**config.mk**
```make
export PLATFORM = asap7
export DESIGN_NAME = dhp_sync_gen
export DESIGN_NICKNAME = d
export VERILOG_FILES = /design/src/rtl/dhp_sync_gen.sv
export SDC_FILE = /design/constraint.sdc
export NUM_CORES = 1
export LEC_CHECK = 0
export CAP_MARGIN = 20
export CELL_PAD_IN_SITES_DETAIL_PLACEMENT = 0
export CELL_PAD_IN_SITES_GLOBAL_PLACEMENT = 2
export CORE_ASPECT_RATIO = 1.5
export CORE_UTILIZATION = 35
export CORNER = WC
export CTS_CLUSTER_DIAMETER = 20
export DETAILED_ROUTE_END_ITERATION = 10
export DONT_BUFFER_PORTS = 1
export GPL_TIMING_DRIVEN = 0
export PLACE_DENSITY_LB_ADDON = 0.12
export RECOVER_POWER = 25
export SYNTH_ARGS = -nofsm -noshare
export SYNTH_HDL_FRONTEND = slang
export SYNTH_SLANG_ARGS = --single-unit
```
**constraint.sdc**
```tcl
# times in ps, capacitances in fF
create_clock -name i_clk -period 1069 [get_ports i_clk]
set_clock_uncertainty 15 [all_clocks]
set_input_delay 213.8 -clock i_clk [delete_from_list [all_inputs] [get_ports i_clk]]
set_output_delay 213.8 -clock i_clk [all_outputs]
set_load 5 [all_outputs]
```
**src/rtl/dhp_sync_gen.sv**
```systemverilog
// DHP-side timing master for the DCD readout link: row strobe (R2S) every row,
// frame strobe (FSYNC) on row 0, with graceful stop and frame counting.
module dhp_sync_gen #(
    parameter int ROW_W = 16,
    parameter int RPF_W = 10,
    parameter int FRM_W = 16
) (
    input  logic             i_clk,
    input  logic             i_rst_n,
    input  logic             i_start,
    input  logic             i_stop,
    input  logic [ROW_W-1:0] i_row_period,
    input  logic [3:0]       i_r2s_width,
    input  logic [RPF_W-1:0] i_rows_per_frame,
    input  logic [FRM_W-1:0] i_num_frames,
    output logic             o_r2s,
    output logic             o_fsync,
    output logic [RPF_W-1:0] o_row_num,
    output logic [FRM_W-1:0] o_frame_cnt,
    output logic             o_busy,
    output logic             o_done
);

    typedef enum logic {ST_IDLE = 1'b0, ST_RUN = 1'b1} state_t;

    state_t           r_state, w_state_nxt;
    logic [ROW_W-1:0] r_phase, w_phase_nxt;
    logic [RPF_W-1:0] r_row, w_row_nxt;
    logic [FRM_W-1:0] r_frame, w_frame_nxt;
    logic             r_stop_pend, w_stop_pend_nxt;
    logic [ROW_W-1:0] r_period, w_period_nxt;
    logic [ROW_W-1:0] r_width, w_width_nxt;
    logic [RPF_W-1:0] r_rows, w_rows_nxt;
    logic [FRM_W-1:0] r_nframes, w_nframes_nxt;
    logic             r_r2s, w_r2s_nxt;
    logic             r_fsync, w_fsync_nxt;
    logic             r_done, w_done_nxt;

    // Effective (clamped) configuration, latched only at START
    logic [ROW_W-1:0] w_period_cl, w_width_raw, w_width_cl;
    logic [RPF_W-1:0] w_rows_cl;

    assign w_period_cl = (i_row_period < ROW_W'(2)) ? ROW_W'(2) : i_row_period;
    assign w_width_raw = (i_r2s_width == 4'd0) ? ROW_W'(1) : ROW_W'(i_r2s_width);
    assign w_width_cl  = (w_width_raw > (w_period_cl - ROW_W'(1))) ?
                         (w_period_cl - ROW_W'(1)) : w_width_raw;
    assign w_rows_cl   = (i_rows_per_frame == '0) ? RPF_W'(1) : i_rows_per_frame;

    logic             w_last_phase, w_last_row, w_eof, w_stop_any, w_finish;
    logic [FRM_W-1:0] w_frame_inc;

    assign w_last_phase = (r_phase == (r_period - ROW_W'(1)));
    assign w_last_row   = (r_row == (r_rows - RPF_W'(1)));
    assign w_eof        = w_last_phase && w_last_row;
    assign w_frame_inc  = r_frame + FRM_W'(1);
    assign w_stop_any   = r_stop_pend | i_stop;
    assign w_finish     = w_eof && (((r_nframes != '0) && (w_frame_inc == r_nframes)) || w_stop_any);

    always_comb begin
        w_state_nxt     = r_state;
        w_phase_nxt     = r_phase;
        w_row_nxt       = r_row;
        w_frame_nxt     = r_frame;
        w_stop_pend_nxt = r_stop_pend;
        w_period_nxt    = r_period;
        w_width_nxt     = r_width;
        w_rows_nxt      = r_rows;
        w_nframes_nxt   = r_nframes;
        w_r2s_nxt       = 1'b0;
        w_fsync_nxt     = 1'b0;
        w_done_nxt      = 1'b0;
        case (r_state)
            ST_IDLE: begin
                if (i_start && !i_stop) begin
                    w_state_nxt     = ST_RUN;
                    w_phase_nxt     = '0;
                    w_row_nxt       = '0;
                    w_frame_nxt     = '0;
                    w_stop_pend_nxt = 1'b0;
                    w_period_nxt    = w_period_cl;
                    w_width_nxt     = w_width_cl;
                    w_rows_nxt      = w_rows_cl;
                    w_nframes_nxt   = i_num_frames;
                    w_r2s_nxt       = 1'b1;
                    w_fsync_nxt     = 1'b1;
                end
            end
            ST_RUN: begin
                w_stop_pend_nxt = w_stop_any;
                if (w_finish) begin
                    // Row index is left on the last row so it can be read back in IDLE
                    w_state_nxt     = ST_IDLE;
                    w_frame_nxt     = w_frame_inc;
                    w_stop_pend_nxt = 1'b0;
                    w_phase_nxt     = '0;
                    w_done_nxt      = 1'b1;
                end else begin
                    w_phase_nxt = w_last_phase ? '0 : r_phase + ROW_W'(1);
                    if (w_last_phase)
                        w_row_nxt = w_last_row ? '0 : r_row + RPF_W'(1);
                    if (w_eof)
                        w_frame_nxt = w_frame_inc;
                    w_r2s_nxt   = (w_phase_nxt < r_width);
                    w_fsync_nxt = w_r2s_nxt && (w_row_nxt == '0);
                end
            end
            default: w_state_nxt = ST_IDLE;
        endcase
    end

    always_ff @(posedge i_clk or negedge i_rst_n) begin
        if (!i_rst_n) begin
            r_state     <= ST_IDLE;
            r_phase     <= '0;
            r_row       <= '0;
            r_frame     <= '0;
            r_stop_pend <= 1'b0;
            r_period    <= ROW_W'(2);
            r_width     <= ROW_W'(1);
            r_rows      <= RPF_W'(1);
            r_nframes   <= '0;
            r_r2s       <= 1'b0;
            r_fsync     <= 1'b0;
            r_done      <= 1'b0;
        end else begin
            r_state     <= w_state_nxt;
            r_phase     <= w_phase_nxt;
            r_row       <= w_row_nxt;
            r_frame     <= w_frame_nxt;
            r_stop_pend <= w_stop_pend_nxt;
            r_period    <= w_period_nxt;
            r_width     <= w_width_nxt;
            r_rows      <= w_rows_nxt;
            r_nframes   <= w_nframes_nxt;
            r_r2s       <= w_r2s_nxt;
            r_fsync     <= w_fsync_nxt;
            r_done      <= w_done_nxt;
        end
    end

    assign o_r2s       = r_r2s;
    assign o_fsync     = r_fsync;
    assign o_row_num   = r_row;
    assign o_frame_cnt = r_frame;
    assign o_busy      = (r_state == ST_RUN);
    assign o_done      = r_done;

endmodule
```
==> impl_metrics.tcl, run 1 <==
set metrics [dict create \
    outcome "finished, final reports clean" \
    worst_slew_pin_slew_ps 148 \
    critPathMaxFanout 9 \
    finalPower_mw 0.274 \
    peakVddDrop_mv 0.629 \
    core_area_um2 281 \
    synth_area_per_cell_um2 0.139 \
    drtIter0Drc 233 \
    finalHoldViolations 0 \
    track_usage 0.0808 \
    critPathLaunchType "flip-flop" \
    cap_violations 0 \
    clk_pin_slew_ps 46 \
    routedWlPerCell_um 2.41 \
    ys.warnings.count 1 \
    syn_inst 715 \
    syn-cell-area_um2 99.7 \
    synthTopCellsByArea "DFFASRHQNx1, XNOR2x2, AO21x1" \
    dp_slack_ps 321 \
    port_buffers 0 \
    synth_top_area_cell "DFFASRHQNx1" \
    gp_congestion 0.578 \
    arrival_ps 801 \
    die_width_um 15.8 \
    p_leak_nw 1080 \
    post_cts_resize_count 0 \
    ys_seq_elements 93 \
    numCtsBuffers 9 \
    stdcell_count 975 \
    fin_ws_ps 323 \
    relSlewSlack 0.538 \
    area_growth_pct 10.2 \
    dieArea_um2 358 \
    placedInstanceArea_um2 108 \
    synth.most_common_cell "DFFASRHQNx1" \
    fin_hold_ws_ps 59.3 \
    grt_pass1_wl_um 3540 \
    pin_count 80 \
    ctsHoldBuffers 0 \
    synthDistinctLibCells 49 \
    powerDensity_nw_per_um2 2500 \
    worstHoldPathType "in -> async" \
    synthTopCellsByCount "DFFASRHQNx1, AO21x1, INVx1" \
    seq_area_frac_synth 0.354 \
    vias_per_cell 7.00 \
    finalWirelength_um 2350 \
    cts_max_level 3 \
    drc 0 \
    setup_viol 0 \
    overflow 0 \
    clockBufferDepth 2 \
    final_max_slew_viol_count 0 \
    initial_utilization 0.354 \
    regArea_um2 35.3 \
    cts.root.buffer_cell "BUFx4" \
    numClockSinks 93 \
    ant_nets 0 \
    synth_top_flop_cell "DFFASRHQNx1" \
    dpl.cell_count 959 \
    path_class "reg -> reg" \
    endpoint_kind "flip-flop" \
    cts_setup_buffers 0 \
    stdcell_area_um2 110 \
    layout-drive-gt1-share 0.273 \
    ys_async_sr_fraction 1.00 \
    antennaDiodeCount 0 \
    drtPass1Iterations 4 \
    fp-row-count 76 \
    fillers 1421 \
    yosysTopAreaCellShare 0.354 \
    fin_nets 868 \
    crit_required_ps 1124 \
    clk_latency_ps 103 \
    timing.fmax_mhz 1340 \
    cts_tree "built" \
    rsz0062_at_grt "no" \
    multiInputGateArea_um2 57.0 \
    finalCritPeriodShare 0.698 \
    grt_pass1_vias 6335 \
    post-route-min-period_ps 746 \
    hpwl_um 1820 \
    utilization 0.390 \
    grt_start_max_net_pins 94 \
    die-height_um 22.7 \
    num_vias 6825 \
    setup_tns_ps 0 \
]
-- placed cells by master (no fill, tap or decap), drive strengths merged, types with 3 or more instances in the layout --
cell type and count:
NAND3 3, OAI21 31, OAI22 11, INV 68, AND3 28, OR3 29, NOR2 53, AO32 4
XOR2 22, OA21 25, BUF 63, AO22 6, OR2 15, AND5 20, DFFASRHQN 93, AND2 17
AND4 19, NOR3 5, AOI21 14, TIEHI 93, AO21 78, XNOR2 50, OR5 6, OR4 19
AO221 3, AOI211 3, OA211 11, NAND2 26
-- cell families after synthesis --
kind of cell	synth area share
xor gates and xnor gates	0.116
DFF	0.354
AOI/OAI and AO/OA	0.211
adders and majority gates	0.00263
other	0.000439
and+or+nand+nor	0.242
buffers and inverters	0.0740
-- area by class of cell --
class / instances / area share
Buffer: 49 / 0.0405
Clock buffer: 14 / 0.0141
Clock inverter: 2 / 0.00159
Inverter: 66 / 0.0267
Multi-Input combinational cell: 506 / 0.519
Sequential cell: 93 / 0.321
Tap cell: 152 / 0.0403
Tie cell: 93 / 0.0370
-- path summary, 6_finish.rpt --
kind                                         startpoint                     endpoint  slack [ps]  cells after the start
worst max-delay path            r_period[2]$_DFFE_PN0P_  o_frame_cnt[14]$_DFFE_PN0P_         323                     10
worst min-delay path                            i_rst_n  o_frame_cnt[13]$_DFFE_PN0P_          59                      0
worst max register to register  r_period[2]$_DFFE_PN0P_  o_frame_cnt[14]$_DFFE_PN0P_         323                     10
worst min register to register   r_width[1]$_DFFE_PN0P_       r_width[1]$_DFFE_PN0P_          78                      1
max in group asynchronous                       i_rst_n       r_width[0]$_DFFE_PN1P_         884                      0
min in group i_clk               r_width[1]$_DFFE_PN0P_       r_width[1]$_DFFE_PN0P_          78                      1
-- power by group --
group / internal [mW] / switching, mW
combinational: 0.0697 / 0.0538
clock: 0.0209 / 0.0286
sequential: 0.0827 / 0.0176
total: 0.173 / 0.100
-- registers in the layout (all words and copies together), names as in the netlist --
register / flops
o_done: 1
o_frame_cnt: 16
r_width: 4
r_period: 16
o_row_num: 10
o_busy: 1
r_phase: 16
r_stop_pend: 1
o_r2s: 1
r_rows: 10
o_fsync: 1
r_nframes: 16
-- per-layer routing --
| metal | up-vias | global-route usage | wire length [µm] |
|---|---|---|---|
| M5 | 0 | 0.0326 | 110 |
| M4 | 65 | 0.0195 | 127 |
| M3 | 277 | 0.175 | 1240 |
| M7 | - | 0 | 0 |
| M2 | 3876 | 0.166 | 869 |
| M1 | 2607 | - | - |
| M6 | 0 | 0 | 0 |
-- critical path: stages, from the launching register on --
cell and delay [ps]:
DFFASRHQNx1 126, AND5x2 92, AND5x1 70, XNOR2x2 55, OA211x2 55, BUFx6f 34
NAND3x2 46, OAI21x1 65, AND2x2 69, OA211x2 63, AOI21x1 19
(Power assumes the default switching activity.)
==> run 2: changes to the inputs <==
==> constraint.sdc (replaced) <==
# times in ps, capacitances in fF
create_clock -name i_clk -period 660 [get_ports i_clk]
set_clock_uncertainty 15 [all_clocks]
set_input_delay 132 -clock i_clk [delete_from_list [all_inputs] [get_ports i_clk]]
set_output_delay 132 -clock i_clk [all_outputs]
set_load 5 [all_outputs]
==> run 2 against run 1 <==
  * The flow now finishes with violations (slew limit, setup timing)
  * Utilization grew 1.9 points
  * Largest cell class unchanged
  * Hold slack lost 46 ps
  * Non-clock buffer count grew 49
  * Largest power group unchanged
==> impl_metrics.tcl, run 2 (synthesis gave the netlist of run 1 again) <==
set metrics [dict create \
    worstHoldPathType "in -> reg" \
    die_width_um 15.8 \
    cts_tree "built" \
    fp-row-count 76 \
    antennaDiodeCount 0 \
    setup_tns_ps -35.4 \
    dpl.cell_count 959 \
    slowest_delay_ps 93 \
    drtIter0Drc 207 \
    arrival_ps 727 \
    relSlewSlack -1.20 \
    p_leak_nw 1200 \
    powerDensity_nw_per_um2 3990 \
    finalHoldViolations 0 \
    ant_nets 0 \
    setup_viol 7 \
    routedWlPerCell_um 2.36 \
    clk_latency_ps 101 \
    critPathLaunchType "flip-flop" \
    vias_per_cell 7.02 \
    drc 0 \
    finalWirelength_um 2420 \
    multiInputGateArea_um2 58.0 \
    critPathTopFamily "simple AND/OR/NAND/NOR gates" \
    final_max_slew_viol_count 94 \
    violations "slew limit, setup timing" \
    post-route-min-period_ps 671 \
    layout_common_cells "DFFASRHQNx1, TIEHIx1, AO21x1" \
    finalPower_mw 0.459 \
    initial_utilization 0.354 \
    worst_slew_pin_slew_ps 702 \
    cts_max_level 3 \
    crit_chain "BUFx6f > AND5x2 > AND5x2 > XNOR2x1 > AND5x2 > AND4x2 > AND5x1 > AO21x1 > AND4x1 > OA21x2" \
    cts.root.buffer_cell "BUFx4" \
    critPathMaxFanout 6 \
    cap_violations 0 \
    outcome "finished, violations left" \
    peakVddDrop_mv 1.30 \
    finalCritPeriodShare 1.02 \
    fin_ws_ps -10.5 \
    numCtsBuffers 9 \
    grt_pass1_vias 6618 \
    stdcell_area_um2 115 \
    drtPass1Iterations 2 \
    pin_count 80 \
    placedInstanceArea_um2 108 \
    fillers 1468 \
    path_buf_inv 1 \
    rsz0062_at_grt "yes" \
    crit_required_ps 717 \
    timing.fmax_mhz 1490 \
    endpoint_kind "flip-flop" \
    core_area_um2 281 \
    overflow 0 \
    grt_pass1_wl_um 3650 \
    hpwl_um 1840 \
    path_class "reg -> reg" \
    regArea_um2 35.3 \
    die-height_um 22.7 \
    grt_start_max_net_pins 94 \
    numClockSinks 93 \
    clockBufferDepth 2 \
    stdcell_count 1025 \
    crit_top_cell "AND5x2" \
    dieArea_um2 358 \
    fin_nets 918 \
    layout-drive-gt1-share 0.325 \
    slowest_stage "DFFASRHQNx1" \
    clk_pin_slew_ps 43 \
    port_buffers 0 \
    gp_congestion 0.573 \
    num_vias 7198 \
    track_usage 0.0829 \
    area_growth_pct 15.5 \
]
[run 2: cell count changes in the layout (fill, tap and decap cells not counted), moves of 2 or more]
cell,before,now
NAND2x1,25,23
INVx2,3,5
AND5x2,5,8
BUFx2,36,69
INVx1,63,61
BUFx3,4,13
AND5x1,15,13
BUFx6f,6,14
NAND2x2,1,3
[run 2: area by class of cell]
| class | count | share of cell area |
|---|---|---|
| multi-input combinational | 507 | 0.504 |
| sequential | 93 | 0.306 |
| buffer | 48 | 0.0401 |
| tap | 152 | 0.0385 |
| timing repair buffer | 50 | 0.0353 |
| tie | 93 | 0.0353 |
| inverter | 66 | 0.0257 |
| clock buffer | 14 | 0.0132 |
| clock inverter | 2 | 0.00165 |
[run 2: worst paths after layout]
check,start,end,slack [ps],cells after the start
setup reg to reg,r_period[1]$_DFFE_PN1P_,o_fsync$_DFF_PN0_,-11,10
setup / recovery,r_period[1]$_DFFE_PN1P_,o_fsync$_DFF_PN0_,-11,10
max in group asynchronous,i_rst_n,r_width[0]$_DFFE_PN1P_,176,1
min in group asynchronous,i_rst_n,o_row_num[6]$_DFFE_PN0P_,155,1
hold reg to reg,r_width[1]$_DFFE_PN0P_,r_width[1]$_DFFE_PN0P_,79,1
hold / removal,i_num_frames[5],r_nframes[5]$_DFFE_PN0P_,14,1
[run 2: where the power goes]
part | total, mW | leakage (nW) | switching [mW] | internal, mW
registers | 0.160 | 208 | 0.0260 | 0.134
clock network | 0.0786 | 28.4 | 0.0455 | 0.0330
logic | 0.220 | 961 | 0.0971 | 0.122
total | 0.459 | 1200 | 0.169 | 0.289
[run 2: per-layer routing]
metal	global-route usage	share of wire	wire length, µm	vias to the layer above
M1	-	-	-	2709
M2	0.167	0.37	891	4140
M3	0.182	0.53	1280	279
M4	0.0208	0.056	135	70
M5	0.0315	0.048	115	0
M6	0	0	0	0
M7	0	0	0	-
[run 2: what timing repair did]
action | in CTS | in global routing
gates cloned | 2 | 0
endpoints found under the setup margin | 32 | 26
hold endpoints to repair | 93 | 0
hold buffers | 1 | 0
setup buffers | 33 | 15
pin swaps | 10 | 11
[run 2: through the flow]
step	utilization	setup slack, ps	hold WS (ps)
floorplan	-	-7.46	65.7
global placement	0.385	-73.3	77.7
detailed placement	0.385	-72.8	80.5
CTS	0.404	-14.5	7.23
global route	0.409	-21.9	0.515
finish	0.409	-10.5	13.7
==> run 3: changes to the inputs <==
--- a/config.mk
+++ b/config.mk
@@ -5,6 +5,7 @@
 export SDC_FILE = /design/constraint.sdc
 export NUM_CORES = 1
 export LEC_CHECK = 0
+export ABC_AREA = 1
 export CAP_MARGIN = 20
 export CELL_PAD_IN_SITES_DETAIL_PLACEMENT = 0
 export CELL_PAD_IN_SITES_GLOBAL_PLACEMENT = 2
@@ -20,3 +21,4 @@
 export SYNTH_ARGS = -nofsm -noshare
 export SYNTH_HDL_FRONTEND = slang
 export SYNTH_SLANG_ARGS = --single-unit
+export TNS_END_PERCENT = 30
==> run 3 against run 2 <==
  * The run ends with setup timing unresolved
  * Area after synthesis is 8.1% higher
  * Fmax is 0.33% lower
  * Routed wire length is 8.5% higher
  * Critical path type unchanged
  * Largest power group unchanged
  * Highest routed layer unchanged
==> impl_metrics.tcl, run 3 <==
set metrics [dict create \
    outcome "finished, violations left" \
    violations "setup timing" \
    ys_async_sr_fraction 1.00 \
    routedWlPerCell_um 2.29 \
    relSlewSlack 0.499 \
    fin_nets 1032 \
    core_area_um2 304 \
    gp_congestion 0.558 \
    stdcell_count 1145 \
    p_int_mw 0.301 \
    final_max_slew_viol_count 0 \
    crit_chain "NOR2x2 > NAND2x2 > NOR2x2 > NAND2x2 > NOR2x2 > BUFx3 > AOI21x1 > NOR2x1 > XNOR2x2 > NOR2x1 > NAND2x1 > NOR2x1 > AOI21x1 > INVx1 > AND3x2 > NOR2x2 > BUFx6f > OAI21x1" \
    pin_count 80 \
    fin_hold_ws_ps 7.05 \
    clk_pin_slew_ps 29 \
    vias_per_cell 6.43 \
    ant_nets 0 \
    path_class "reg -> reg" \
    track_usage 0.0846 \
    timing.fmax_mhz 1490 \
    p_switching_mw 0.219 \
    grt_pass1_vias 7028 \
    endpoint_kind "flip-flop" \
    drtIter0Drc 143 \
    cts_max_level 3 \
    seq_area_frac_synth 0.327 \
    seq_power_share 0.321 \
    switching_share 0.420 \
    m2_length_um 915 \
    yosysTopAreaCellShare 0.327 \
    synth_top_flop_cell "DFFASRHQNx1" \
    drtPass1Iterations 4 \
    p_leak_nw 1250 \
    synth_top_area_cell "DFFASRHQNx1" \
    overflow 0 \
    syn_inst 815 \
    layout-drive-gt1-share 0.280 \
    finalWirelength_um 2630 \
    worstHoldPathType "in -> async" \
    post-route-min-period_ps 673 \
    wl_m3_um 1460 \
    numCtsBuffers 9 \
    hpwl_um 1990 \
    cap_violations 0 \
    synthTopCellsByCount "NOR2x1, INVx1, DFFASRHQNx1" \
    fin_ws_ps -12.7 \
    ys_seq_elements 93 \
    die-height_um 23.5 \
    grt_start_max_net_pins 74 \
    top_layer "M5" \
    dieArea_um2 384 \
    initial_utilization 0.355 \
    worst_slew_pin_slew_ps 160 \
    critPathMaxFanout 8 \
    combPwrFrac 0.505 \
    synth_area_per_cell_um2 0.132 \
    dpl.cell_count 1065 \
    wl_m4_um 175 \
    synthDistinctLibCells 40 \
    synthTopCellsByArea "DFFASRHQNx1, NOR2x1, XOR2x2" \
    finalCritPeriodShare 1.02 \
    cts.root.buffer_cell "BUFx8" \
    die_width_um 16.3 \
    finalHoldViolations 0 \
    slowest_delay_ps 110 \
    critPathLaunchType "flip-flop" \
    finalPower_mw 0.521 \
    power_frac_clock 0.174 \
    dp_slack_ps -96.3 \
    powerDensity_nw_per_um2 4200 \
    numClockSinks 93 \
    setup_viol 14 \
    crit_top_cell "NOR2x2" \
    area_growth_pct 15.2 \
    fp-row-count 79 \
    layout_commonest_cell "NOR2x1" \
    num_vias 7362 \
    slowest_stage "DFFASRHQNx1" \
    ys.warnings.count 1 \
    crit_required_ps 693 \
    syn-cell-area_um2 108 \
    clockBufferDepth 2 \
    layout_common_cells "NOR2x1, INVx1, DFFASRHQNx1, TIEHIx1, BUFx2" \
    cts_tree "built" \
    grt_pass1_wl_um 3960 \
    arrival_ps 706 \
    antennaDiodeCount 0 \
    port_buffers 0 \
    synth.most_common_cell "NOR2x1" \
    peakVddDrop_mv 1.12 \
    clk_latency_ps 82 \
    rsz0062_at_grt "yes" \
    drc 0 \
]
[run 3: cell types whose count changed after synthesis, sizes merged, moves of 17 or more]
cell,delta
AND5,-17
INV,+37
OR4,-18
NOR2,+87
OR3,-22
XNOR2,-32
OA21,-18
AO21,-17
NAND3,+24
AOI21,+31
XOR2,+31
NAND2,+51
[run 3: kinds of logic (layout without fill, tap and decap cells)]
logic type,Yosys count,after routing,share of synthesized area
buffers and inverters,143,223,0.0746
XOR/XNOR,71,71,0.106
flip-flops,93,93,0.327
other,1,93,0.000406
AND/OR/NAND/NOR,325,325,0.309
AO/OA/AOI/OAI,182,182,0.183
[run 3: final cells by class]
cell class / count / area, µm²
inverter: 103 / 4.64
tie: 93 / 4.07
sequential: 93 / 35.3
multi-input combinational: 578 / 64.7
tap: 158 / 4.61
clock buffer: 11 / 1.72
clock inverter: 5 / 0.437
buffer: 38 / 3.37
fill: 1620 / 180
timing repair buffer: 66 / 5.48
[run 3: power by group through the flow]
stage / clock [mW] / sequential [mW] / combinational (mW)
3_5_place_dp: 0 / 0.174 / 0.247
5_1_grt: 0.0972 / 0.170 / 0.277
4_1_cts: 0.0935 / 0.168 / 0.264
2_1_floorplan: 0 / 0.168 / 0.225
3_3_place_gp: 0 / 0.174 / 0.245
6_report: 0.0906 / 0.167 / 0.263
[run 3: worst paths after layout]
| path | slack (ps) | to | cells after the start | startpoint |
|---|---|---|---|---|
| worst max-delay path | -13 | o_row_num[8]$_DFFE_PN0P_ | 18 | o_frame_cnt[1]$_DFFE_PN0P_ |
| worst min-delay path | 7 | o_frame_cnt[3]$_DFFE_PN0P_ | 0 | i_rst_n |
| worst max register to register | -13 | o_row_num[8]$_DFFE_PN0P_ | 18 | o_frame_cnt[1]$_DFFE_PN0P_ |
| worst min register to register | 76 | o_frame_cnt[12]$_DFFE_PN0P_ | 1 | o_frame_cnt[12]$_DFFE_PN0P_ |
| max in group asynchronous | 489 | r_period[1]$_DFFE_PN1P_ | 1 | i_rst_n |
| min in group i_clk | 37 | r_nframes[1]$_DFFE_PN0P_ | 1 | i_num_frames[1] |
[run 3: critical path, delay by kind of cell (launching register included)]
| family | cells | cell delay (ps) |
|---|---|---|
| buffers and inverters | 3 | 100 |
| AOI/OAI and AO/OA | 3 | 53 |
| and+or+nand+nor | 11 | 298 |
| xor gates and xnor gates | 1 | 58 |
| DFF | 1 | 110 |
[run 3: what timing repair did]
| action | in CTS | in global routing |
|---|---|---|
| hold buffers | 4 | 1 |
| endpoints found under the hold margin | 20 | 3 |
| resized for setup | 15 | 5 |
| gates cloned | 2 | 0 |
| setup endpoints to repair | 44 | 39 |
| pin swaps | 24 | 13 |
| setup buffers | 52 | 7 |
[run 3: routing by layer]
metal,GRT usage,vias to the layer above
M7,0,-
M6,0,0
M5,0.0239,0
M4,0.0221,59
M3,0.195,290
M2,0.167,4162
M1,-,2851
[run 3: stage by stage]
step | setup TNS, ps | instance area [µm²] | util
3_5_place_dp | -3253 | 116 | 0.383
2_1_floorplan | -464 | 112 | -
5_1_grt | -728 | 124 | 0.409
4_1_cts | -182 | 124 | 0.406
6_report | -121 | 124 | 0.409
3_3_place_gp | -3274 | 116 | 0.383
